Note: the PDK is modified. The flow below ran on IHP SG13G2 with a modified .lib file, in which the cells' delays, pin capacitances and power were randomly rescaled. The results are therefore not those of the original IHP SG13G2. The other PDK files (.lef, .gds, wire RC) are unchanged.

## src/rtl/uart_core.sv

```systemverilog
// Full-duplex UART with a shared 16x oversampling tick, ready/valid TX and glitch-filtered RX.
// Optional parity bit in both directions when UART_PARITY_EN is defined (sense set by PARITY_ODD).
module uart_core #(
   parameter int DATA_BITS  = 8,
   parameter int STOP_BITS  = 1,
   parameter int DIV_W      = 16,
   parameter int PARITY_ODD = 0
) (
   input  logic                 clk,
   input  logic                 areset_n,
   input  logic [DIV_W-1:0]     divisor,
   input  logic [DATA_BITS-1:0] tx_data,
   input  logic                 tx_valid,
   output logic                 tx_ready,
   output logic                 tx,
   input  logic                 rx,
   output logic [DATA_BITS-1:0] rx_data,
   output logic                 rx_valid,
   output logic                 rx_frame_err,
   output logic                 rx_parity_err,
   output logic [2:0]           tx_state_o,
   output logic [2:0]           rx_state_o
);

   // Handshake: a byte is taken on any posedge where tx_valid && tx_ready; tx_ready is high only in IDLE.
   typedef enum logic [2:0] {
      ST_IDLE   = 3'd0,
      ST_START  = 3'd1,
      ST_DATA   = 3'd2,
`ifdef UART_PARITY_EN
      ST_PARITY = 3'd3,
`endif
      ST_STOP   = 3'd4
   } state_e;

   logic [1:0]           rst_pipe_q;
   logic                 rst_n;
   logic [DIV_W-1:0]     cnt_q, cnt_d;
   logic                 tick;

   state_e               tx_state_q, tx_state_d;
   logic [DATA_BITS-1:0] tx_shift_q, tx_shift_d;
   logic [3:0]           tx_tcnt_q, tx_tcnt_d;
   logic [3:0]           tx_bcnt_q, tx_bcnt_d;
   logic                 tx_bit_end;

   state_e               rx_state_q, rx_state_d;
   logic [1:0]           rx_sync_q;
   logic                 rx_s;
   logic [DATA_BITS-1:0] rx_shift_q, rx_shift_d;
   logic [3:0]           rx_tcnt_q, rx_tcnt_d;
   logic [3:0]           rx_bcnt_q, rx_bcnt_d;
   logic                 rx_bit_end, rx_half;
   logic [DATA_BITS-1:0] rx_data_q, rx_data_d;
   logic                 rx_valid_q, rx_valid_d;
   logic                 rx_ferr_q, rx_ferr_d;

`ifdef UART_PARITY_EN
   localparam logic PAR_SENSE = (PARITY_ODD != 0);
   logic tx_par_q, tx_par_d;
   logic rx_ppend_q, rx_ppend_d;
   logic rx_perr_q, rx_perr_d;
`endif

   // Reset asserts asynchronously but is released in step with clk.
   always_ff @(posedge clk or negedge areset_n) begin
      if (!areset_n) rst_pipe_q <= 2'b00;
      else           rst_pipe_q <= {rst_pipe_q[0], 1'b1};
   end
   assign rst_n = rst_pipe_q[1];

   // ">=" so a divisor lowered below the current count still wraps at once.
   assign tick  = (divisor <= DIV_W'(1)) || (cnt_q >= divisor - DIV_W'(1));
   assign cnt_d = tick ? '0 : cnt_q + DIV_W'(1);

   assign tx_bit_end = tick && (tx_tcnt_q == 4'd15);
   assign rx_bit_end = tick && (rx_tcnt_q == 4'd15);
   assign rx_half    = tick && (rx_tcnt_q == 4'd7);
   assign rx_s       = rx_sync_q[1];

   always_comb begin
      tx_state_d = tx_state_q;
      tx_shift_d = tx_shift_q;
      tx_tcnt_d  = tick ? tx_tcnt_q + 4'd1 : tx_tcnt_q;
      tx_bcnt_d  = tx_bcnt_q;
`ifdef UART_PARITY_EN
      tx_par_d   = tx_par_q;
`endif
      case (tx_state_q)
         ST_IDLE: if (tx_valid) begin
            tx_state_d = ST_START;
            tx_shift_d = tx_data;
            tx_tcnt_d  = 4'd0;
            tx_bcnt_d  = 4'd0;
`ifdef UART_PARITY_EN
            tx_par_d   = (^tx_data) ^ PAR_SENSE;
`endif
         end
         ST_START: if (tx_bit_end) tx_state_d = ST_DATA;
         ST_DATA: if (tx_bit_end) begin
            tx_shift_d = tx_shift_q >> 1;
            tx_bcnt_d  = tx_bcnt_q + 4'd1;
            if (tx_bcnt_q == 4'(DATA_BITS - 1)) begin
               tx_bcnt_d  = 4'd0;
`ifdef UART_PARITY_EN
               tx_state_d = ST_PARITY;
`else
               tx_state_d = ST_STOP;
`endif
            end
         end
`ifdef UART_PARITY_EN
         ST_PARITY: if (tx_bit_end) tx_state_d = ST_STOP;
`endif
         ST_STOP: if (tx_bit_end) begin
            tx_bcnt_d = tx_bcnt_q + 4'd1;
            if (tx_bcnt_q == 4'(STOP_BITS - 1)) tx_state_d = ST_IDLE;
         end
         default: tx_state_d = ST_IDLE;
      endcase
   end

   always_comb begin
      tx = 1'b1;
      case (tx_state_q)
         ST_START:  tx = 1'b0;
         ST_DATA:   tx = tx_shift_q[0];
`ifdef UART_PARITY_EN
         ST_PARITY: tx = tx_par_q;
`endif
         default:   tx = 1'b1;
      endcase
   end

   always_comb begin
      rx_state_d = rx_state_q;
      rx_shift_d = rx_shift_q;
      rx_tcnt_d  = tick ? rx_tcnt_q + 4'd1 : rx_tcnt_q;
      rx_bcnt_d  = rx_bcnt_q;
      rx_data_d  = rx_data_q;
      rx_valid_d = 1'b0;
      rx_ferr_d  = rx_ferr_q;
`ifdef UART_PARITY_EN
      rx_ppend_d = rx_ppend_q;
      rx_perr_d  = rx_perr_q;
`endif
      case (rx_state_q)
         ST_IDLE: if (!rx_s) begin
            rx_state_d = ST_START;
            rx_tcnt_d  = 4'd0;
         end
         // Mid start bit: a line already back high was only a glitch.
         ST_START: if (rx_half) begin
            rx_tcnt_d  = 4'd0;
            rx_bcnt_d  = 4'd0;
            rx_state_d = rx_s ? ST_IDLE : ST_DATA;
         end
         ST_DATA: if (rx_bit_end) begin
            rx_shift_d = {rx_s, rx_shift_q[DATA_BITS-1:1]};
            rx_bcnt_d  = rx_bcnt_q + 4'd1;
            if (rx_bcnt_q == 4'(DATA_BITS - 1)) begin
`ifdef UART_PARITY_EN
               rx_state_d = ST_PARITY;
`else
               rx_state_d = ST_STOP;
`endif
            end
         end
`ifdef UART_PARITY_EN
         ST_PARITY: if (rx_bit_end) begin
            rx_ppend_d = rx_s ^ (^rx_shift_q) ^ PAR_SENSE;
            rx_state_d = ST_STOP;
         end
`endif
         // Only the first stop bit is checked so a following start edge is caught early.
         ST_STOP: if (rx_bit_end) begin
            rx_state_d = ST_IDLE;
            rx_valid_d = 1'b1;
            rx_data_d  = rx_shift_q;
            rx_ferr_d  = ~rx_s;
`ifdef UART_PARITY_EN
            rx_perr_d  = rx_ppend_q;
`endif
         end
         default: rx_state_d = ST_IDLE;
      endcase
   end

   always_ff @(posedge clk or negedge rst_n) begin
      if (!rst_n) begin
         cnt_q      <= '0;
         tx_state_q <= ST_IDLE;
         tx_shift_q <= '0;
         tx_tcnt_q  <= 4'd0;
         tx_bcnt_q  <= 4'd0;
         rx_state_q <= ST_IDLE;
         rx_sync_q  <= 2'b11;
         rx_shift_q <= '0;
         rx_tcnt_q  <= 4'd0;
         rx_bcnt_q  <= 4'd0;
         rx_data_q  <= '0;
         rx_valid_q <= 1'b0;
         rx_ferr_q  <= 1'b0;
`ifdef UART_PARITY_EN
         tx_par_q   <= 1'b0;
         rx_ppend_q <= 1'b0;
         rx_perr_q  <= 1'b0;
`endif
      end else begin
         cnt_q      <= cnt_d;
         tx_state_q <= tx_state_d;
         tx_shift_q <= tx_shift_d;
         tx_tcnt_q  <= tx_tcnt_d;
         tx_bcnt_q  <= tx_bcnt_d;
         rx_state_q <= rx_state_d;
         rx_sync_q  <= {rx_sync_q[0], rx};
         rx_shift_q <= rx_shift_d;
         rx_tcnt_q  <= rx_tcnt_d;
         rx_bcnt_q  <= rx_bcnt_d;
         rx_data_q  <= rx_data_d;
         rx_valid_q <= rx_valid_d;
         rx_ferr_q  <= rx_ferr_d;
`ifdef UART_PARITY_EN
         tx_par_q   <= tx_par_d;
         rx_ppend_q <= rx_ppend_d;
         rx_perr_q  <= rx_perr_d;
`endif
      end
   end

   assign tx_ready     = (tx_state_q == ST_IDLE);
   assign rx_data      = rx_data_q;
   assign rx_valid     = rx_valid_q;
   assign rx_frame_err = rx_ferr_q;
   assign tx_state_o   = tx_state_q;
   assign rx_state_o   = rx_state_q;
`ifdef UART_PARITY_EN
   assign rx_parity_err = rx_perr_q;
`else
   // Constant 0; the comparison only keeps PARITY_ODD referenced in this build.
   assign rx_parity_err = (PARITY_ODD < 0);
`endif

endmodule

```

## config.mk

```make
export PLATFORM = ihp-sg13g2
export DESIGN_NAME = uart_core
export DESIGN_NICKNAME = d
export VERILOG_FILES = /design/src/rtl/uart_core.sv
export SDC_FILE = /design/constraint.sdc
export NUM_CORES = 1
export LEC_CHECK = 0
export BUFFER_PORTS_ARGS = -buffer_cell sg13g2_buf_2
export CORE_ASPECT_RATIO = 1.1
export CORE_MARGIN = 24
export CORE_UTILIZATION = 34
export CTS_CLUSTER_DIAMETER = 80
export DETAILED_ROUTE_END_ITERATION = 6
export LIB_FILES = /design/modified/sg13g2_stdcell_typ_1p20V_25C.lib
export SLEW_MARGIN = 20
export SYNTH_ARGS = -nofsm -noshare
export SYNTH_HDL_FRONTEND = slang
export SYNTH_SLANG_ARGS = --single-unit
```

## constraint.sdc

```tcl
create_clock -name clk -period 1.9 [get_ports clk]
set_input_delay 0.38 -clock clk [delete_from_list [all_inputs] [get_ports clk]]
set_output_delay 0.38 -clock clk [all_outputs]
set_load 0.005 [all_outputs]
```

## ihp-sg13g2_excerpts/config.mk

```make
# Some lines of ihp-sg13g2/config.mk
# A value set with ?= is a default, which the design's own settings replace.
export DONT_USE_CELLS += \
sg13g2_lgcp_1 \
sg13g2_sighold \
sg13g2_slgcp_1 \
sg13g2_dfrbp_2
export CORE_MARGIN ?= 17.5
export PLACE_DENSITY ?= 0.65
export MIN_ROUTING_LAYER    ?= Metal2
export MAX_ROUTING_LAYER    ?= Metal5
```

## ihp-sg13g2_excerpts/tech.lef

```lef
# Some lines of ihp-sg13g2/lef/sg13g2_tech.lef
LAYER Metal2
  TYPE ROUTING ;
  DIRECTION VERTICAL ;
  PITCH 0.48 ;
  WIDTH 0.20 ;
END Metal2
LAYER Metal3
  TYPE ROUTING ;
  DIRECTION HORIZONTAL ;
  PITCH 0.42 ;
  WIDTH 0.20 ;
END Metal3
LAYER Metal4
  TYPE ROUTING ;
  DIRECTION VERTICAL ;
  PITCH 0.48 ;
  WIDTH 0.20 ;
END Metal4
LAYER Metal5
  TYPE ROUTING ;
  DIRECTION HORIZONTAL ;
  PITCH 0.42 ;
  WIDTH 0.20 ;
END Metal5
# Some lines of ihp-sg13g2/lef/sg13g2_stdcell.lef
SITE CoreSite
  CLASS CORE ;
  SIZE 0.48 BY 3.78 ;
END CoreSite
```

## ihp-sg13g2_excerpts/setRC.tcl

```tcl
# Some lines of ihp-sg13g2/setRC.tcl
# kohm/um and pF/um, for estimates until the routed wires are extracted.
set_layer_rc -layer Metal2 -resistance 2.53519E-03 -capacitance 1.69121E-04
set_layer_rc -layer Metal3 -resistance 1.54329E-03 -capacitance 1.82832E-04
set_layer_rc -layer Metal4 -resistance 6.31424E-04 -capacitance 1.66454E-04
set_layer_rc -layer Metal5 -resistance 6.84051E-04 -capacitance 8.57431E-05
set_wire_rc -signal -resistance 2.07259E-03 -capacitance 1.73072E-04
set_wire_rc -clock -resistance 2.48603E-03 -capacitance 1.44812E-04
```

## ihp-sg13g2_excerpts/modified/cells.lib

```liberty
/* Modified .lib (not the original IHP SG13G2 values) */
/* An excerpt, not the whole library; the values are the modified ones that the flow read. It holds,
   for a selection of cell families, the type with the most instances after synthesis of the first
   run. Some cells of the worst setup path after synthesis of the first run are included. Delay
   tables are given for some arcs of that path, cut to the rows and columns near its slews and
   loads. Of an arc's conditions, only those that set its delay on the path are kept. Further tables
   are examples, with their first few index points only. Other cells, attributes and tables are
   omitted. */
/* /design/modified/sg13g2_stdcell_typ_1p20V_25C.lib (modified) */
library (sg13g2_stdcell_typ_1p20V_25C) {
  delay_model : table_lookup;
  capacitive_load_unit (1,pf);
  leakage_power_unit : "1pW";
  time_unit : "1ns";
  voltage_unit : "1V";
  input_threshold_pct_fall : 50;
  input_threshold_pct_rise : 50;
  nom_voltage : 1.2;
  output_threshold_pct_fall : 50;
  output_threshold_pct_rise : 50;
  slew_lower_threshold_pct_fall : 20;
  slew_lower_threshold_pct_rise : 20;
  slew_upper_threshold_pct_fall : 80;
  slew_upper_threshold_pct_rise : 80;
  power_lut_template (POWER_7x7ds1) {
    variable_1 : input_transition_time;
    variable_2 : total_output_net_capacitance;
  }
  lu_table_template (TIMING_DELAY_7x7ds1) {
    variable_1 : input_net_transition;
    variable_2 : total_output_net_capacitance;
  }
  power_lut_template (passive_POWER_7x1ds1) {
    variable_1 : input_transition_time;
  }
  cell (sg13g2_a21o_1) {
    area : 12.7008;
    pin (X) {
      direction : "output";
      function : "((A1*A2)+B1)";
      timing () {
        related_pin : "B1";
        timing_sense : positive_unate;
        timing_type : combinational;
        when : "(A1 * !A2)";
        cell_fall (TIMING_DELAY_7x7ds1) {
          index_1 ("0.0186, 0.0966");
          index_2 ("0.001, 0.0234, 0.039");
          values ( \
            "0.0621967, 0.10678, 0.131584", \
            "0.0845595, 0.129399, 0.154423" \
          );
        }
      }
    }
    pin (A1) {
      direction : "input";
      capacitance : 0.00350568;
    }
    pin (A2) {
      direction : "input";
      capacitance : 0.00362147;
    }
    pin (B1) {
      direction : "input";
      capacitance : 0.0033948;
    }
  }
  cell (sg13g2_a221oi_1) {
    area : 14.5152;
    cell_leakage_power : 173.642;
    pin (Y) {
      direction : "output";
      function : "!((A1*A2)+(B1*B2)+C1)";
    }
    pin (A1) {
      direction : "input";
      capacitance : 0.00382685;
    }
    pin (A2) {
      direction : "input";
      capacitance : 0.00387319;
    }
    pin (B1) {
      direction : "input";
      capacitance : 0.00377264;
    }
    pin (B2) {
      direction : "input";
      capacitance : 0.00389656;
    }
    pin (C1) {
      direction : "input";
      capacitance : 0.00368411;
    }
  }
  cell (sg13g2_and2_1) {
    area : 9.072;
    cell_leakage_power : 140.362;
    pin (X) {
      direction : "output";
      function : "(A*B)";
    }
    pin (A) {
      direction : "input";
      capacitance : 0.00261884;
    }
    pin (B) {
      direction : "input";
      capacitance : 0.0026122;
    }
  }
  cell (sg13g2_and4_1) {
    area : 14.5152;
    pin (X) {
      direction : "output";
      function : "(A*B*C*D)";
      timing () {
        related_pin : "D";
        timing_sense : positive_unate;
        timing_type : combinational;
        cell_rise (TIMING_DELAY_7x7ds1) {
          index_1 ("0.0186, 0.0966, 0.174");
          index_2 ("0.001, 0.0234, 0.039");
          values ( \
            "0.101958, 0.162436, 0.195671", \
            "0.122362, 0.183119, 0.216261", \
            "0.137347, 0.198868, 0.232002" \
          );
        }
      }
    }
    pin (A) {
      direction : "input";
      capacitance : 0.00244086;
    }
    pin (B) {
      direction : "input";
      capacitance : 0.00257066;
    }
    pin (C) {
      direction : "input";
      capacitance : 0.00256593;
    }
    pin (D) {
      direction : "input";
      capacitance : 0.00257412;
    }
  }
  cell (sg13g2_buf_1) {
    area : 7.2576;
    cell_leakage_power : 108.111;
    pin (X) {
      direction : "output";
      function : "A";
    }
    pin (A) {
      direction : "input";
      capacitance : 0.00242183;
    }
  }
  cell (sg13g2_buf_4) {
    area : 14.5152;
    pin (X) {
      direction : "output";
      function : "A";
      timing () {
        related_pin : "A";
        timing_sense : positive_unate;
        timing_type : combinational;
        cell_rise (TIMING_DELAY_7x7ds1) {
          index_1 ("0.0186, 0.0966");
          index_2 ("0.001, 0.0936");
          values ( \
            "0.0446435, 0.0922774", \
            "0.0709141, 0.119293" \
          );
        }
      }
    }
    pin (A) {
      direction : "input";
      capacitance : 0.0039613;
    }
  }
  cell (sg13g2_dfrbpq_1) {
    area : 48.9888;
    cell_leakage_power : 336.941;
    pin (Q) {
      direction : "output";
      function : "IQ";
      timing () {
        related_pin : "CLK";
        timing_sense : non_unate;
        timing_type : rising_edge;
        cell_rise (TIMING_DELAY_7x7ds1) {
          index_1 ("0.0186, 0.0966, 0.174");
          index_2 ("0.001, 0.0234");
          values ( \
            "0.0875347, 0.124071", \
            "0.108574, 0.145433", \
            "0.122949, 0.15974" \
          );
        }
      }
    }
    pin (CLK) {
      direction : "input";
      capacitance : 0.00290816;
      internal_power () {
        rise_power (passive_POWER_7x1ds1) {
          index_1 ("0.0186, 0.0966, 0.174");
          values ( \
            "0.0111573, 0.0107671, 0.0107938" \
          );
        }
      }
    }
    pin (D) {
      direction : "input";
      capacitance : 0.0014906;
    }
    pin (RESET_B) {
      direction : "input";
      capacitance : 0.00534099;
    }
    ff (IQ,IQN) {
      clear : "RESET_B'";
      clocked_on : "CLK";
      next_state : "D";
    }
  }
  cell (sg13g2_inv_1) {
    area : 5.4432;
    cell_leakage_power : 56.0728;
    pin (Y) {
      direction : "output";
      function : "!(A)";
      timing () {
        related_pin : "A";
        timing_sense : negative_unate;
        timing_type : combinational;
        cell_rise (TIMING_DELAY_7x7ds1) {
          index_1 ("0.0186, 0.0966");
          index_2 ("0.001, 0.0234");
          values ( \
            "0.0146009, 0.0602768", \
            "0.0282817, 0.0904391" \
          );
        }
      }
    }
    pin (A) {
      direction : "input";
      capacitance : 0.00335492;
    }
  }
  cell (sg13g2_mux2_1) {
    area : 18.144;
    cell_leakage_power : 177.364;
    pin (X) {
      direction : "output";
      function : "(!S*A0)+(S*A1)";
      timing () {
        related_pin : "S";
        timing_sense : negative_unate;
        timing_type : combinational;
        when : "(A0 * !A1)";
        cell_fall (TIMING_DELAY_7x7ds1) {
          index_1 ("0.0186, 0.0966, 0.174, 0.3294, 0.6408");
          index_2 ("0.001, 0.0234, 0.039");
          values ( \
            "0.139993, 0.206731, 0.243219", \
            "0.173712, 0.240377, 0.276988", \
            "0.195199, 0.261745, 0.298507", \
            "0.22602, 0.292661, 0.329322", \
            "0.271101, 0.337766, 0.374523" \
          );
        }
      }
      internal_power () {
        related_pin : "S";
        rise_power (POWER_7x7ds1) {
          index_1 ("0.0186, 0.0966");
          index_2 ("0.001, 0.0234, 0.039");
          values ( \
            "0.00953061, 0.00993024, 0.00995911", \
            "0.0094347, 0.00981407, 0.00987539" \
          );
        }
      }
    }
    pin (A0) {
      direction : "input";
      capacitance : 0.00336447;
    }
    pin (A1) {
      direction : "input";
      capacitance : 0.00349038;
    }
    pin (S) {
      direction : "input";
      capacitance : 0.00611088;
    }
  }
  cell (sg13g2_nand2_1) {
    area : 7.2576;
    cell_leakage_power : 102.369;
    pin (Y) {
      direction : "output";
      function : "!(A*B)";
    }
    pin (A) {
      direction : "input";
      capacitance : 0.00328996;
    }
    pin (B) {
      direction : "input";
      capacitance : 0.00339506;
    }
  }
  cell (sg13g2_nand3_1) {
    area : 9.072;
    pin (Y) {
      direction : "output";
      function : "!(A*B*C)";
      timing () {
        related_pin : "A";
        timing_sense : negative_unate;
        timing_type : combinational;
        cell_rise (TIMING_DELAY_7x7ds1) {
          index_1 ("0.0186, 0.0966, 0.174");
          index_2 ("0.001, 0.0234");
          values ( \
            "0.0140902, 0.049163", \
            "0.0271118, 0.0728024", \
            "0.0335734, 0.0915877" \
          );
        }
      }
    }
    pin (A) {
      direction : "input";
      capacitance : 0.00328294;
    }
    pin (B) {
      direction : "input";
      capacitance : 0.00343082;
    }
    pin (C) {
      direction : "input";
      capacitance : 0.00339625;
    }
  }
  cell (sg13g2_nor2_1) {
    area : 7.2576;
    cell_leakage_power : 83.7527;
    pin (Y) {
      direction : "output";
      function : "!(A+B)";
      internal_power () {
        related_pin : "B";
        rise_power (POWER_7x7ds1) {
          index_1 ("0.0186, 0.0966, 0.174");
          index_2 ("0.001, 0.0234, 0.039");
          values ( \
            "0.00135263, 0.00160562, 0.00160714", \
            "0.00130212, 0.00145224, 0.00147375", \
            "0.00139542, 0.00143885, 0.00145038" \
          );
        }
      }
    }
    pin (A) {
      direction : "input";
      capacitance : 0.00383126;
    }
    pin (B) {
      direction : "input";
      capacitance : 0.00367802;
    }
  }
  cell (sg13g2_nor4_2) {
    area : 21.7728;
    pin (Y) {
      direction : "output";
      function : "!(A+B+C+D)";
      timing () {
        related_pin : "B";
        timing_sense : negative_unate;
        timing_type : combinational;
        cell_rise (TIMING_DELAY_7x7ds1) {
          index_1 ("0.0186, 0.0966");
          index_2 ("0.001, 0.0468");
          values ( \
            "0.109594, 0.392645", \
            "0.135725, 0.420145" \
          );
        }
      }
    }
    pin (A) {
      direction : "input";
      capacitance : 0.00725619;
    }
    pin (B) {
      direction : "input";
      capacitance : 0.00720362;
    }
    pin (C) {
      direction : "input";
      capacitance : 0.0071468;
    }
    pin (D) {
      direction : "input";
      capacitance : 0.0069728;
    }
  }
  cell (sg13g2_o21ai_1) {
    area : 9.072;
    cell_leakage_power : 86.1152;
    pin (Y) {
      direction : "output";
      function : "!((A1+A2)*B1)";
      timing () {
        related_pin : "A1";
        timing_sense : negative_unate;
        timing_type : combinational;
        cell_rise (TIMING_DELAY_7x7ds1) {
          index_1 ("0.0186, 0.0966");
          index_2 ("0.001, 0.0234");
          values ( \
            "0.0634994, 0.212446", \
            "0.0905809, 0.24323" \
          );
        }
      }
    }
    pin (A1) {
      direction : "input";
      capacitance : 0.00337155;
    }
    pin (A2) {
      direction : "input";
      capacitance : 0.0033406;
    }
    pin (B1) {
      direction : "input";
      capacitance : 0.00320963;
    }
  }
  cell (sg13g2_or4_1) {
    area : 14.5152;
    cell_leakage_power : 114.18;
    pin (X) {
      direction : "output";
      function : "(A+B+C+D)";
      timing () {
        related_pin : "A";
        timing_sense : positive_unate;
        timing_type : combinational;
        cell_fall (TIMING_DELAY_7x7ds1) {
          index_1 ("0.0186, 0.0966");
          index_2 ("0.001, 0.0234, 0.039");
          values ( \
            "0.180735, 0.265093, 0.304924", \
            "0.206135, 0.290472, 0.331001" \
          );
        }
      }
    }
    pin (A) {
      direction : "input";
      capacitance : 0.00279488;
    }
    pin (B) {
      direction : "input";
      capacitance : 0.00269692;
    }
    pin (C) {
      direction : "input";
      capacitance : 0.00266154;
    }
    pin (D) {
      direction : "input";
      capacitance : 0.00257287;
    }
  }
  cell (sg13g2_tiehi) {
    area : 7.2576;
    cell_leakage_power : 45.2916;
    pin (L_HI) {
      direction : "output";
      function : "1";
    }
  }
  cell (sg13g2_xnor2_1) {
    area : 14.5152;
    cell_leakage_power : 216.191;
    pin (Y) {
      direction : "output";
      function : "!(A^B)";
      timing () {
        related_pin : "A";
        timing_sense : non_unate;
        timing_type : combinational;
        cell_rise (TIMING_DELAY_7x7ds1) {
          index_1 ("0.0186, 0.0966");
          index_2 ("0.001, 0.0234, 0.039");
          values ( \
            "0.0495005, 0.169638, 0.251476", \
            "0.0745634, 0.198911, 0.28108" \
          );
        }
      }
    }
    pin (A) {
      direction : "input";
      capacitance : 0.00624019;
    }
    pin (B) {
      direction : "input";
      capacitance : 0.00564802;
    }
  }
}
```

(results with the modified .lib)
Word level (Yosys, flattened, before mapping)

Cells that the tools add are included.

Register bits: 68
Bits of input ports: 28
Output and inout bits: 19
Logic and storage cells: 98

$add $sub $neg: 6
$lt $le $gt $ge: 2
Equal/unequal tests: 22
Muxes and demuxes: 36
Bitwise logic cells: 1
Reduce and logical (&&, ||, !) cells: 17

Operator list:

| cell                                                                               | number |
|---|---|
| 4-bit two-way mux                                                                  | 12 |
| 3-bit two-way mux                                                                  | 11 |
| 3-bit one-hot mux with 4 select lines                                              | 2 |
| 2-bit inequality test (second input constant)                                      | 11 |
| 16-bit by 1-bit adder with 16-bit output (second input constant)                   | 1 |
| 4-bit by 1-bit adder with 4-bit output (second input constant)                     | 4 |
| 16-bit greater-or-equal comparator                                                 | 1 |
| 16-bit by 1-bit less-or-equal comparator with 1-bit output (second input constant) | 1 |
| 16-bit two-way mux                                                                 | 1 |
| 8-bit two-way mux                                                                  | 2 |
| 4-bit one-hot mux with 2 select lines                                              | 2 |
| 8-bit one-hot mux with 2 select lines                                              | 1 |
| 16-bit by 1-bit subtractor with 16-bit output (second input constant)              | 1 |
| 4-bit by 3-bit == test with 1-bit output (second input constant)                   | 3 |
| 4-bit one-hot mux with 3 select lines                                              | 1 |
| 4-bit == test (second input constant)                                              | 2 |
| 3-bit by 1-bit == test with 1-bit output (second input constant)                   | 2 |
| 3-bit by 2-bit == test with 1-bit output (second input constant)                   | 2 |
| 3-bit == test (second input constant)                                              | 2 |
| 3-bit zero test                                                                    | 2 |
| 3-bit AND reduction                                                                | 2 |
| 6-bit AND reduction                                                                | 1 |
| 5-bit AND reduction                                                                | 1 |
| 4-bit zero test                                                                    | 1 |
| other kinds (10)                                                                   | 15 |

Longest topological paths before layout

Gate-level depths: netlist of the first run.

Word-level depth: 6
Gate-level depth with buffers: 14

Least setup slack after synthesis of the first run

Ideal clock, no wire load.

Path type: input to register
Start: in divisor[4]
End: reg rx_ferr_q (netlist: rx_frame_err)
Setup time: 0.068 ns
Arrival: 1.688 ns
Setup slack: 0.144 ns
Cell stages on the path: 13
Buffers on the path: 4
Cell sequence: buf_16 > or4_1 > buf_4 > nor4_2 > mux2_1 > a21o_1 > nor2_1 > and4_1 > a22oi_1 > buf_4 > nand3_1 > buf_4 > mux2_1

Longest elaborated chain between the ends: 5
Elaborated cells on any way between the ends: 6
Those cells by class: 1 x add/sub; 2 x order compare; 3 x reduce/logical

RTL lines:

| item                                          | RTL line | source |
|---|---|---|
| from (decl)                                   | 11       | `input logic [DIV_W-1:0] divisor,` |
| 16-bit by 1-bit subtractor with 16-bit output | 73       | `assign tick = (divisor <= DIV_W'(1)) \|\| (cnt_q >= divisor - DIV_W'(1));` |
| 16-bit greater-or-equal comparator            | 73       |  |
| 1-bit logical OR *                            | 73       |  |
| 1-bit logical AND *                           | 77       | `assign rx_bit_end = tick && (rx_tcnt_q == 4'd15);` |
| 2-bit AND reduction (no source line) *        | n/a      |  |
| to (signal assigned)                          | 222      | `rx_ferr_q <= rx_ferr_d;` |
| to (decl)                                     | 56       | `logic rx_ferr_q, rx_ferr_d;` |

Every way passes the cells marked *; elsewhere a longest branch is shown, timed or not.
A chain may end at the register's enable or synchronous reset.

Final worst setup path of the first run

Start: in divisor[8]
End: reg rx_shift_q[6]

Longest elaborated chain between the ends: 5
Elaborated cells on any way between the ends: 6
Those cells by class: 1 x add/sub; 2 x order compare; 3 x reduce/logical

RTL lines:

| item                                          | RTL line | source |
|---|---|---|
| 16-bit by 1-bit subtractor with 16-bit output | 73       |  |
| 16-bit greater-or-equal comparator            | 73       |  |
| 1-bit logical OR *                            | 73       |  |
| 1-bit logical AND *                           | 77       |  |
| 2-bit AND reduction (no source line) *        | n/a      |  |
| to (signal assigned)                          | 217      | `rx_shift_q <= rx_shift_d;` |
| to (decl)                                     | 50       | `logic [DATA_BITS-1:0] rx_shift_q, rx_shift_d;` |

Marks and branches as above.

Cells and area after synthesis of the first run, for the excerpt's cell types

Cells by type:

| cell                          | number | area (um^2) |
|---|---|---|
| dfrbpq_1                      | 68     | 3,331.2 |
| nor2_1                        | 51     | 370.1 |
| inv_1                         | 39     | 212.3 |
| mux2_1                        | 29     | 526.2 |
| nand2_1                       | 25     | 181.4 |
| xnor2_1                       | 20     | 290.3 |
| nand3_1                       | 19     | 172.4 |
| o21ai_1                       | 18     | 163.3 |
| buf_1                         | 18     | 130.6 |
| a221oi_1                      | 15     | 217.7 |
| a21o_1                        | 10     | 127.0 |
| and2_1                        | 9      | 81.6 |
| buf_4                         | 7      | 101.6 |
| or4_1                         | 5      | 72.6 |
| nor4_2                        | 4      | 87.1 |
| and4_1                        | 4      | 58.1 |
| tiehi                         | 1      | 7.3 |
| types not in the excerpt (20) | 105    | 1,137.4 |
| total                         | 447    | 7,268.3 |

Worst setup path after synthesis of the first run, arc by arc

Ideal clock, no wire load.

Path type: input to register
Input arrival: 0.3800 ns

Arcs:

| cell    | timing arc | edge in and out | input transition (ns) | fanout | load (pF) | arc delay (ns) |
|---|---|---|---|---|---|---|
| buf_16  | A -> X     | fall -> fall    | 0.0000                | 7      | 0.0295    | 0.0374 |
| or4_1   | A -> X     | fall -> fall    | 0.0132                | 1      | 0.0038    | 0.1895 |
| buf_4   | A -> X     | fall -> fall    | 0.0433                | 4      | 0.0293    | 0.0592 |
| nor4_2  | B -> Y     | fall -> rise    | 0.0237                | 3      | 0.0135    | 0.1886 |
| mux2_1  | S -> X     | rise -> fall    | 0.1821                | 1      | 0.0033    | 0.2037 |
| a21o_1  | B1 -> X    | fall -> fall    | 0.0368                | 2      | 0.0070    | 0.0794 |
| nor2_1  | A -> Y     | fall -> rise    | 0.0271                | 1      | 0.0026    | 0.0557 |
| and4_1  | D -> X     | rise -> rise    | 0.0510                | 3      | 0.0119    | 0.1400 |
| a22oi_1 | B2 -> Y    | rise -> fall    | 0.0533                | 1      | 0.0038    | 0.0404 |
| buf_4   | A -> X     | fall -> fall    | 0.0437                | 10     | 0.0369    | 0.0627 |
| nand3_1 | A -> Y     | fall -> rise    | 0.0272                | 1      | 0.0041    | 0.0206 |
| buf_4   | A -> X     | rise -> rise    | 0.0254                | 10     | 0.0589    | 0.0768 |
| mux2_1  | S -> X     | rise -> fall    | 0.0468                | 1      | 0.0015    | 0.1537 |

Arrival: 1.6875 ns
Required time: 1.8318 ns
Setup slack: 0.1443 ns

(results with the modified .lib)
==> results of run 1 <==
## repair_timing
action,in CTS,in global routing
resized for setup,0,0
setup buffers,0,1
endpoints found under the hold margin,0,0
endpoints found under the setup margin,0,7
## cell type report
cell class,instances,share of cell area [%]
Clock buffer,29,10.1
Tie cell,2,0.171
Inverter,39,2.50
Multi-Input combinational cell,304,39.2
Sequential cell,68,39.2
Timing Repair Buffer,87,8.76
## per-layer routing
layer   routed length (um)  share of wire [%]  up-vias
Metal5                  12              0.095        -
Metal4                 170                1.4        2
Metal3                5110                 41       36
Metal2                7290                 58     1465
Metal1                   -                  -     1737
## final timing paths
| check | start | end | slack (ns) | cells past startpoint |
|---|---|---|---|---|
| max | divisor[8] | rx_shift_q[6]$_DFFE_PN0P_ | 0.20 | 12 |
| max reg2reg | cnt_q[0]$_DFF_PN0_ | rx_shift_q[6]$_DFFE_PN0P_ | 0.57 | 10 |
| min in group asynchronous | rst_pipe_q[1]$_DFF_PN0_ | rx_tcnt_q[2]$_DFF_PN0_ | 0.20 | 0 |
| max in group asynchronous | rst_pipe_q[1]$_DFF_PN0_ | tx_shift_q[5]$_DFFE_PN0P_ | 1.38 | 2 |
| min | rst_pipe_q[0]$_DFF_PN0_ | rst_pipe_q[1]$_DFF_PN0_ | 0.10 | 0 |
| min reg2reg | rst_pipe_q[0]$_DFF_PN0_ | rst_pipe_q[1]$_DFF_PN0_ | 0.10 | 0 |
## cell usage after synthesis
cell type	n	area, um2
buf_4	7	102
nand2b_1	11	99.8
buf_2	6	54.4
tiehi	1	7.26
or2_1	5	45.4
inv_1	39	212
nor3_1	23	209
and3_2	1	12.7
or4_1	5	72.6
o21ai_1	18	163
buf_1	18	131
a21oi_1	13	118
or3_1	2	25.4
and3_1	6	76.2
nor2_2	1	10.9
nor4_2	4	87.1
and4_1	4	58.1
nor3_2	2	32.7
nand2_1	25	181
nor2b_1	6	54.4
nand3b_1	1	12.7
buf_8	2	47.2
and2_1	9	81.6
xor2_1	6	87.1
nor2_1	51	370
a221oi_1	15	218
xnor2_1	20	290
dfrbpq_1	68	3330
a21o_1	10	127
a22oi_1	5	54.2
nand4_1	7	76.2
mux2_1	29	526
tielo	1	7.26
a21oi_2	1	14.5
nand3_1	19	172
buf_16	1	45.4
nor4_1	5	54.4
## where the power goes
group,switching [mW],internal (mW)
logic,0.337,0.274
registers,0.185,2.29
clock network,0.535,1.31
total,1.06,3.87
## sequential cells by signal (all words and copies together), names as in the netlist, 3 cells and up
signal,flops
tx_bcnt_q,4
tx_shift_q,8
tx_tcnt_q,4
rx_data,8
tx_state_o,3
rx_bcnt_q,4
rx_tcnt_q,4
rx_shift_q,8
cnt_q,16
rx_state_o,3
## stage by stage
step / util, % / hold slack, ns / instance area [um2] / worst slack [ns]
2_1_floorplan: - / 0.102 / 7270 / 0.144
5_1_grt: 41.4 / 0.106 / 8490 / 0.0803
3_5_place_dp: 37.1 / 0.102 / 7620 / -0.0518
3_3_place_gp: 37.1 / 0.102 / 7620 / -0.0473
4_1_cts: 41.3 / 0.105 / 8480 / 0.142
6_report: 41.4 / 0.104 / 8490 / 0.203
## cell families after synthesis
| kind of cell | Yosys count |
|---|---|
| AND/OR/NAND/NOR | 187 |
| multiplexers | 29 |
| flip-flops | 68 |
| other | 2 |
| buffers and inverters | 73 |
| XOR/XNOR | 26 |
| AO/OA/AOI/OAI | 62 |
==> results.md, run 1 <==
* Vias after detailed routing at 3240
* Clk slew on worst S/H paths at 0.02 ns
* GR peak layer: Metal2
* Starting Density at 35.4%
* Synthesized area at 7270 um2
* Placed cell count at 499
* Kind of start point of the critical path: input pin
* Hold Path Class: reg -> reg
* Data required, critical path at 2.01 ns
* Remaining Overflow, GRT at 0
* Die H at 201 um
* Number of global-route vias before repair at 3375
* Worst-path cell chain: buf_2, or4_1, nor4_2, buf_1, nor3_1, o21ai_1, and4_1, o21ai_1, a22oi_1, buf_2, and3_2, mux2_1
* Max-fanout violation count at 1
* Fill cells at 1254
* Ys Warns at 1
* Nets at 547
* Tot Pwr at 4.93 mW
* Core Rows at 39
* Placed wire-length estimate at 9.69 mm
* Failing checks: fanout limit
* FMAX at 589 MHz
* Multi-input logic area at 3330 um2
* Metal4 Use GR at 0.0961%
* Fin. Hold Viols at 0
* Mean Syn Cell Area at 16.3 um2
* Antenna violations before repair at 0
* Sequential area share after synthesis at 45.8%
* Worst Setup End Kind: flip-flop
* Area grow syn2layout at 16.8%
* RSZ-0062 raised after global routing: no
* Via/cell ratio at 6.12
* Top Ports at 47
* Area share of and/or/nand/nor cells after synthesis at 23.8%
* Final min period at 1.70 ns
* CTS tree: done
* Bufs and invs on worst path at 3
* Post-synthesis cell count at 447
* H-tree depth at 4
* Metal2 usage at 12.4%
* Post-Syn Nets at 475
* Initial drt markers at 207
* Critical path type: in -> reg
* Residual DRC at 0
* First-pass GRT wire length at 20.5 mm
* CTS Hold Bufs at 0
* Gr usage total at 4.61%
* Slew Viols, Final at 0
* Layout Cells excl Fill at 529
* Share of cells above drive strength 1 at 16.8%
* Max_cap viols at 0
* Skew-Pair Late Insertion Delay at 0.18 ns
* Clock buffer depth at 2
* Complex-gate fraction of the synthesized area at 9.56%
* Worst path max stage delay at 0.25 ns
* Final Skew at 0.00799 ns
* Die W at 187 um
* Cell family with most CP delay: simple AND/OR/NAND/NOR gates
* Clock root cell: buf_8
* Avg WL per Cell at 23.8 um
* Status: finished, violations left
* TritonRoute pass-1 iters at 4
* Register area at 3330 um2
* Core ar. at 20500 um2
* P_leak at 640 nW
* Main combinational cell family by area after synthesis: simple AND/OR/NAND/NOR gates
* Port-buffer cells at 45
* Max_slew headroom at 75.7%
* Worst-Margin Slew at 0.609 ns
* # diodes at 0
* Detail Route Antenna Nets at 0
* Post-synthesis mux area share at 7.24%
* Post-synthesis register bit count at 68
* Maximum vdd drop at 0.0189 V
* Global-route Metal3 utilization at 6.68%
* Setup_tns at 0 ns
* Critical path's slowest cell: or4_1
* Final setup vio count at 0
* Largest net degree at the start of global routing at 17
* PwrDens at 581 nW/um2
* Leading cell type in the layout, fill and taps excluded: dfrbpq_1
* Worst Path Max Fanout at 6
* Critical Path AT at 1.81 ns
* Post-synthesis xor/xnor area fraction at 5.19%
* Die ar. at 37700 um2
* Clock buffer count from CTS at 17
* Final period util at 89.3%
* Most frequent cells in the layout: dfrbpq_1, buf_2, nor2_1
* CTS sink count at 68
* Routed WL at 12.6 mm
* Tap Count at 0
* Placer Congestion at 0.504
* Post-synthesis cell type count at 37
Power figures use the tool's default switching activity.
==> inputs of run 2 (changes only) <==
--- a/config.mk
+++ b/config.mk
@@ -5,6 +5,7 @@
 export SDC_FILE = /design/constraint.sdc
 export NUM_CORES = 1
 export LEC_CHECK = 0
+export ABC_AREA = 1
 export BUFFER_PORTS_ARGS = -buffer_cell sg13g2_buf_2
 export CORE_ASPECT_RATIO = 1.1
 export CORE_MARGIN = 24
@@ -12,7 +13,6 @@
 export CTS_CLUSTER_DIAMETER = 80
 export DETAILED_ROUTE_END_ITERATION = 6
 export LIB_FILES = /design/modified/sg13g2_stdcell_typ_1p20V_25C.lib
-export SLEW_MARGIN = 20
 export SYNTH_ARGS = -nofsm -noshare
 export SYNTH_HDL_FRONTEND = slang
 export SYNTH_SLANG_ARGS = --single-unit
(results with the modified .lib)
==> results.md, run 2 <==
* Metal3 Wirelength at 4.63 mm (-9.5%)
* Failing checks: fanout limit
* Max_slew headroom at 92.7% (+17 points)
* Kind of start point of the critical path: input pin
* Hold Path Class: reg -> reg
* Port-buffer cells at 45 (unchanged)
* Worst Setup End Kind: flip-flop
* Clock share of power at 38.6% (+1.1 points)
* Share of cells above drive strength 1 at 17.6% (+0.74 points)
* Critical path's slowest cell: nand3_1
* Core Rows at 39 (unchanged)
* Placed cell count at 603 (+21%)
* Core ar. at 20400 um2 (-0.69%)
* Internal Power at 3.75 mW (-3.2%)
* Post-synthesis cell count at 549 (+23%)
* Mean Syn Cell Area at 13.1 um2 (-20%)
* Bufs and invs on worst path at 9 (+6)
* Leading cell type in the layout, fill and taps excluded: nand2_1
* Worst hold slack at 0.104 ns (-0.0000120 ns)
* Critical Path AT at 1.66 ns (-0.15 ns)
* Number of global-route vias before repair at 3451 (+2.3%)
* Sequential area share after synthesis at 46.4% (+0.59 points)
* CTS Hold Bufs at 0 (unchanged)
* Top reg by flops: cnt_q
* Maximum vdd drop at 0.0117 V (-38%)
* Critical path type: in -> reg
* Avg WL per Cell at 18.3 um (-23%)
* Data required, critical path at 2.01 ns (about the same)
* Routed WL at 11.5 mm (-8.3%)
* Area grow syn2layout at 17.5%
* Die W at 187 um (-0.47%)
* Top Ports at 47 (unchanged)
* Starting Density at 35.2% (-0.21 points)
* Initial drt markers at 177 (-14%)
* Post-synthesis cell type count at 22 (-41%)
* Resize count post-CTS at 0 (unchanged)
* Most frequent cell after synthesis: nand2_1
* Final worst slack at 0.357 ns (+0.153 ns)
* Clock root cell: buf_8
* CTS tree: done
* Slew Viols, Final at 0 (unchanged)
* Metal2 WL at 6.77 mm (-7.1%)
* Clock buffer count from CTS at 17 (unchanged)
* Layout Cells excl Fill at 632 (+19%)
* Area contributors post-synth: dfrbpq_1, nand2_1, nand3_1
* Max-fanout violation count at 1 (unchanged)
* Hold path start: rst_pipe_q[0]$_DFF_PN0_
* Most used DFF post-synth: dfrbpq_1
* FMAX at 648 MHz (+9.9%)
* First-pass GRT wire length at 19.6 mm (-4.2%)
* Setup_tns at 0 ns (unchanged)
* TritonRoute pass-1 iters at 4 (unchanged)
* Die H at 200 um (-0.49%)
* Vias after detailed routing at 3348 (+3.3%)
* Final setup vio count at 0 (unchanged)
* Gr usage total at 4.50% (-0.10 points)
* Worst path max stage delay at 0.14 ns (-0.11 ns)
* Post-synth top area cell: dfrbpq_1
* Skew-Pair Late Insertion Delay at 0.19 ns (about the same)
* Final period util at 81.2% (-8.1 points)
* Fin. Hold Viols at 0 (unchanged)
* # diodes at 0 (unchanged)
* Largest register FFs at 16 (unchanged)
* P_leak at 636 nW (-0.67%)
* Detail Route Antenna Nets at 0 (unchanged)
* Cell family with most CP delay: simple AND/OR/NAND/NOR gates
* Final instance area at 8430 um2 (-0.71%)
* Placed instance area at 7570 um2 (-0.60%)
* Final min period at 1.54 ns (-0.153 ns)
* Seq pwr share at 48.3% (-1.8 points)
* Die ar. at 37400 um2 (-0.96%)
* PwrDens at 566 nW/um2 (-2.5%)
* Nets at 650 (+19%)
* Worst Path Max Fanout at 8 (+2)
* Placement Setup Slack at 0.188 ns (+0.239 ns)
* Post-Syn Nets at 577 (+21%)
* Top cells by count, synth: nand2_1, inv_1, nand3_1, dfrbpq_1
* Comb pwr share at 13.1% (+0.7 points)
* Clk slew on worst S/H paths at 0.02 ns (about the same)
* Final core occ at 41.4% (about the same)
* Ys Warns at 1 (unchanged)
* Tap Count at 0 (unchanged)
* Top-area cell type share of the netlist area at 46.4% (+0.59 points)
* Switching pwr at 1.02 mW (-3.4%)
* RSZ-0062 raised after global routing: no
* FF-to-FF Start: cnt_q[0]$_DFF_PN0_
* Residual DRC at 0 (unchanged)
* Status: finished, violations left
* Most frequent cells in the layout: nand2_1, inv_1, nand3_1
* Antenna violations before repair at 0 (unchanged)
* Critical Path Most Common Cell: nand2_2
* Max_cap viols at 0 (unchanged)
* Final Skew at 0.0224 ns (+0.0144 ns)
* Post-CTS Setup Inserts at 0 (unchanged)
* Clock buffer depth at 2 (unchanged)
* Metal4 wire len at 139 um (-18%)
* Synthesized area at 7180 um2 (-1.3%)
* Worst setup startpoint: divisor[3]
* Tot Pwr at 4.77 mW (-3.2%)
* Via/cell ratio at 5.30 (-14%)
* Placer Congestion at 0.467 (-7.5%)
* Remaining Overflow, GRT at 0 (unchanged)
* Placed wire-length estimate at 9.15 mm (-5.6%)
* Largest net degree at the start of global routing at 17 (unchanged)
* Post-synthesis register bit count at 68 (unchanged)
* H-tree depth at 4 (unchanged)
* Worst-Margin Slew at 0.183 ns (-0.427 ns)
* Sw frac at 21.4% (-0.042 points)
* CTS sink count at 68 (unchanged)
run 2: cell type report:
type                            count  area (um2)
Fill cell                        1301       11900
Sequential cell                    68        3330
Multi-Input combinational cell    341        2930
Clock buffer                       29         858
Tie cell                            2        14.5
Timing Repair Buffer               64         546
Inverter                          128         748
run 2: worst paths after layout:
kind	end	slack, ns	depth (start not counted)
max	rx_data[2]$_DFFE_PN0P_	0.36	25
min	rst_pipe_q[1]$_DFF_PN0_	0.10	0
max reg2reg	cnt_q[15]$_DFF_PN0_	0.71	28
min reg2reg	rst_pipe_q[1]$_DFF_PN0_	0.10	0
max in group asynchronous	tx_shift_q[0]$_DFFE_PN0P_	1.21	3
min in group asynchronous	rx_state_o[1]$_DFFE_PN0P_	0.21	0
run 2: cell families (layout without fill, tap and decap cells):
family | count (synthesis) | in the layout | synth area share [%]
AOI/OAI and AO/OA | 36 | 36 | 4.70
xor gates and xnor gates | 3 | 3 | 0.607
buffers and inverters | 138 | 221 | 12.5
DFF | 68 | 68 | 46.4
other | 2 | 2 | 0.202
and+or+nand+nor | 302 | 302 | 35.6
run 2: worst reg2reg max path: cells and delay by family (launching register included):
| family | cells | stage delay [ns] |
|---|---|---|
| buffers and inverters | 13 | 0.35 |
| DFF | 1 | 0.11 |
| xor gates and xnor gates | 1 | 0.09 |
| and+or+nand+nor | 14 | 0.57 |
run 2: per-layer routing:
| layer | part of all wire [%] | track usage [%] | vias to the layer above |
|---|---|---|---|
| Metal1 | - | - | 1884 |
| Metal5 | 0.043 | 0 | - |
| Metal3 | 40 | 6.55 | 30 |
| Metal4 | 1.2 | 0 | 2 |
| Metal2 | 59 | 12.1 | 1432 |
run 2: power groups by stage:
stage	registers (mW)	logic, mW	clock network, mW
after floorplan	2.31	0.451	0
after global placement	2.31	0.609	0
after detailed placement	2.31	0.627	0
after CTS	2.31	0.632	1.88
after global routing	2.33	0.727	1.94
final	2.30	0.625	1.84
==> inputs of run 3 (changes only) <==
--- a/config.mk
+++ b/config.mk
@@ -5,7 +5,7 @@
 export SDC_FILE = /design/constraint.sdc
 export NUM_CORES = 1
 export LEC_CHECK = 0
-export ABC_AREA = 1
+export ABC_AREA = 0
 export BUFFER_PORTS_ARGS = -buffer_cell sg13g2_buf_2
 export CORE_ASPECT_RATIO = 1.1
 export CORE_MARGIN = 24
==> constraint.sdc (replaced) <==
create_clock -name clk -period 1.3 [get_ports clk]
set_input_delay 0.26 -clock clk [delete_from_list [all_inputs] [get_ports clk]]
set_output_delay 0.26 -clock clk [all_outputs]
set_load 0.005 [all_outputs]
(results with the modified .lib)
==> results.md, run 3 (synthesized netlist as in run 1, its figures left out) <==
* Starting Density at 35.4% (+0.21 points)
* Area grow syn2layout at 27.1%
* Final Skew at 0.00742 ns (-0.0150 ns)
* TritonRoute pass-1 iters at 5 (+1)
* FMAX at 661 MHz
* Clock buffer depth at 2 (unchanged)
* Vias after detailed routing at 3389 (+1.2%)
* Antenna violations before repair at 0 (unchanged)
* Avg WL per Cell at 23.3 um (+27%)
* Largest register FFs at 16 (unchanged)
* Worst Path Max Fanout at 7 (-1)
* Worst-Margin Slew at 0.304 ns (+0.121 ns)
* Placement Setup Slack at -0.384 ns (-0.571 ns)
* Data required, critical path at 1.40 ns (-0.61 ns)
* Placed wire-length estimate at 10.3 mm (+13%)
* Final period util at 116%
* Leading cell type in the layout, fill and taps excluded: buf_2
* Via/cell ratio at 5.82 (+9.9%)
* Kind of start point of the critical path: input pin
* P_leak at 614 nW (-3.5%)
* Final core occ at 45.0% (+3.6 points)
* Routed WL at 13.5 mm (+17%)
* First-pass GRT wire length at 22.0 mm (+12%)
* Die ar. at 37700 um2 (+0.97%)
* Die H at 201 um (+0.49%)
* Remaining Overflow, GRT at 0 (unchanged)
* Failing checks: fanout limit, setup timing
* Critical path type: in -> reg
* # diodes at 0 (unchanged)
* Placer Congestion at 0.517 (+11%)
* Residual DRC at 0 (unchanged)
* Number of global-route vias before repair at 3640 (+5.5%)
* Tot Pwr at 7.39 mW (+55%)
* CTS tree: done
* Final worst slack at -0.212 ns (-0.569 ns)
* CTS sink count at 68 (unchanged)
* Final setup vio count at 64 (+64)
* Fin. Hold Viols at 0 (unchanged)
* Max_slew headroom at 87.9% (-4.8 points)
* Worst Setup End Kind: flip-flop
* Slew Viols, Final at 0 (unchanged)
* Die W at 187 um (+0.48%)
* Port-buffer cells at 45 (unchanged)
* Status: finished, violations left
* Skew-Pair Late Insertion Delay at 0.18 ns (about the same)
* Critical Path AT at 1.61 ns (-0.05 ns)
* Core ar. at 20500 um2 (+0.69%)
* Hold Path Class: reg -> reg
* Largest net degree at the start of global routing at 17 (unchanged)
* Top Ports at 47 (unchanged)
* PwrDens at 800 nW/um2 (+41%)
* Gr usage total at 4.92% (+0.42 points)
* CTS Hold Bufs at 0 (unchanged)
* Most frequent cells in the layout: buf_2, dfrbpq_1, buf_1
* RSZ-0062 raised after global routing: yes
* Clock root cell: buf_8
* Clock buffer count from CTS at 17 (unchanged)
* Max-fanout violation count at 1 (unchanged)
* Core Rows at 39 (unchanged)
* Detail Route Antenna Nets at 0 (unchanged)
* Top reg by flops: cnt_q
* Final min period at 1.51 ns
* Maximum vdd drop at 0.0128 V (+9.0%)
* H-tree depth at 4 (unchanged)
* Initial drt markers at 178 (+0.56%)
* Tap Count at 0 (unchanged)
* Nets at 600 (-7.7%)
* Max_cap viols at 0 (unchanged)
* Clk slew on worst S/H paths at 0.02 ns (about the same)
* Share of cells above drive strength 1 at 24.1% (+6.5 points)
## run 3: power breakdown
part	internal (mW)	switching [mW]	total, mW
Sequential	3.34	0.280	3.62
Clock	1.92	0.792	2.71
Combinational	0.500	0.552	1.05
Total	5.76	1.62	7.39
## run 3: per-layer routing
layer	part of all wire, %	up-vias	wire, um	GRT usage, %
Metal1	-	1842	-	-
Metal2	58	1495	7900	13.4
Metal3	40	50	5390	7.09
Metal4	1.6	2	222	0
Metal5	0.13	-	18	0
## run 3: area by class of cell
| type | instances | area (um2) |
|---|---|---|
| Clock buffer | 29 | 858 |
| Timing Repair Buffer | 140 | 1410 |
| Fill cell | 1237 | 11300 |
| Tie cell | 2 | 14.5 |
| Inverter | 39 | 214 |
| Sequential cell | 68 | 3330 |
| Multi-Input combinational cell | 304 | 3400 |
## run 3: repair_timing
item                       CTS  global route
pin swaps                   12            15
gates resized for setup     37             8
setup buffers                8             7
setup endpoints to repair   64            64
## run 3: final timing paths
path | startpoint | end | slack (ns) | cells past startpoint
max reg2reg | cnt_q[0]$_DFF_PN0_ | cnt_q[15]$_DFF_PN0_ | 0.05 | 9
max in group asynchronous | rst_pipe_q[1]$_DFF_PN0_ | tx_shift_q[4]$_DFFE_PN0P_ | 0.75 | 2
max | divisor[8] | tx_shift_q[1]$_DFFE_PN0P_ | -0.21 | 15
min | rx_sync_q[0]$_DFF_PN1_ | rx_sync_q[1]$_DFF_PN1_ | 0.10 | 0
min in group asynchronous | areset_n | rst_pipe_q[0]$_DFF_PN0_ | 0.18 | 1
min reg2reg | rx_sync_q[0]$_DFF_PN1_ | rx_sync_q[1]$_DFF_PN1_ | 0.10 | 0
## run 3: worst max-delay path, stage by stage
cell	delay [ns]
buf_16	0.04
or4_1	0.21
buf_4	0.06
nor4_2	0.13
buf_2	0.08
nor3_2	0.03
o21ai_1	0.09
and4_1	0.13
o21ai_1	0.08
buf_2	0.07
a221oi_1	0.14
buf_8	0.08
a21oi_2	0.08
buf_1	0.06
a221oi_1	0.08
## run 3: through the flow
step           setup TNS [ns]  hold WS (ns)  std cells  instance area, um2
6_report                -9.53         0.104        582                9240
5_1_grt                -12.16         0.107        582                9240
4_1_cts                 -8.02         0.104        575                9150
3_5_place_dp           -21.25         0.102        538                8010
3_3_place_gp           -20.39         0.102        538                8010
2_1_floorplan          -13.70         0.102        447                7410
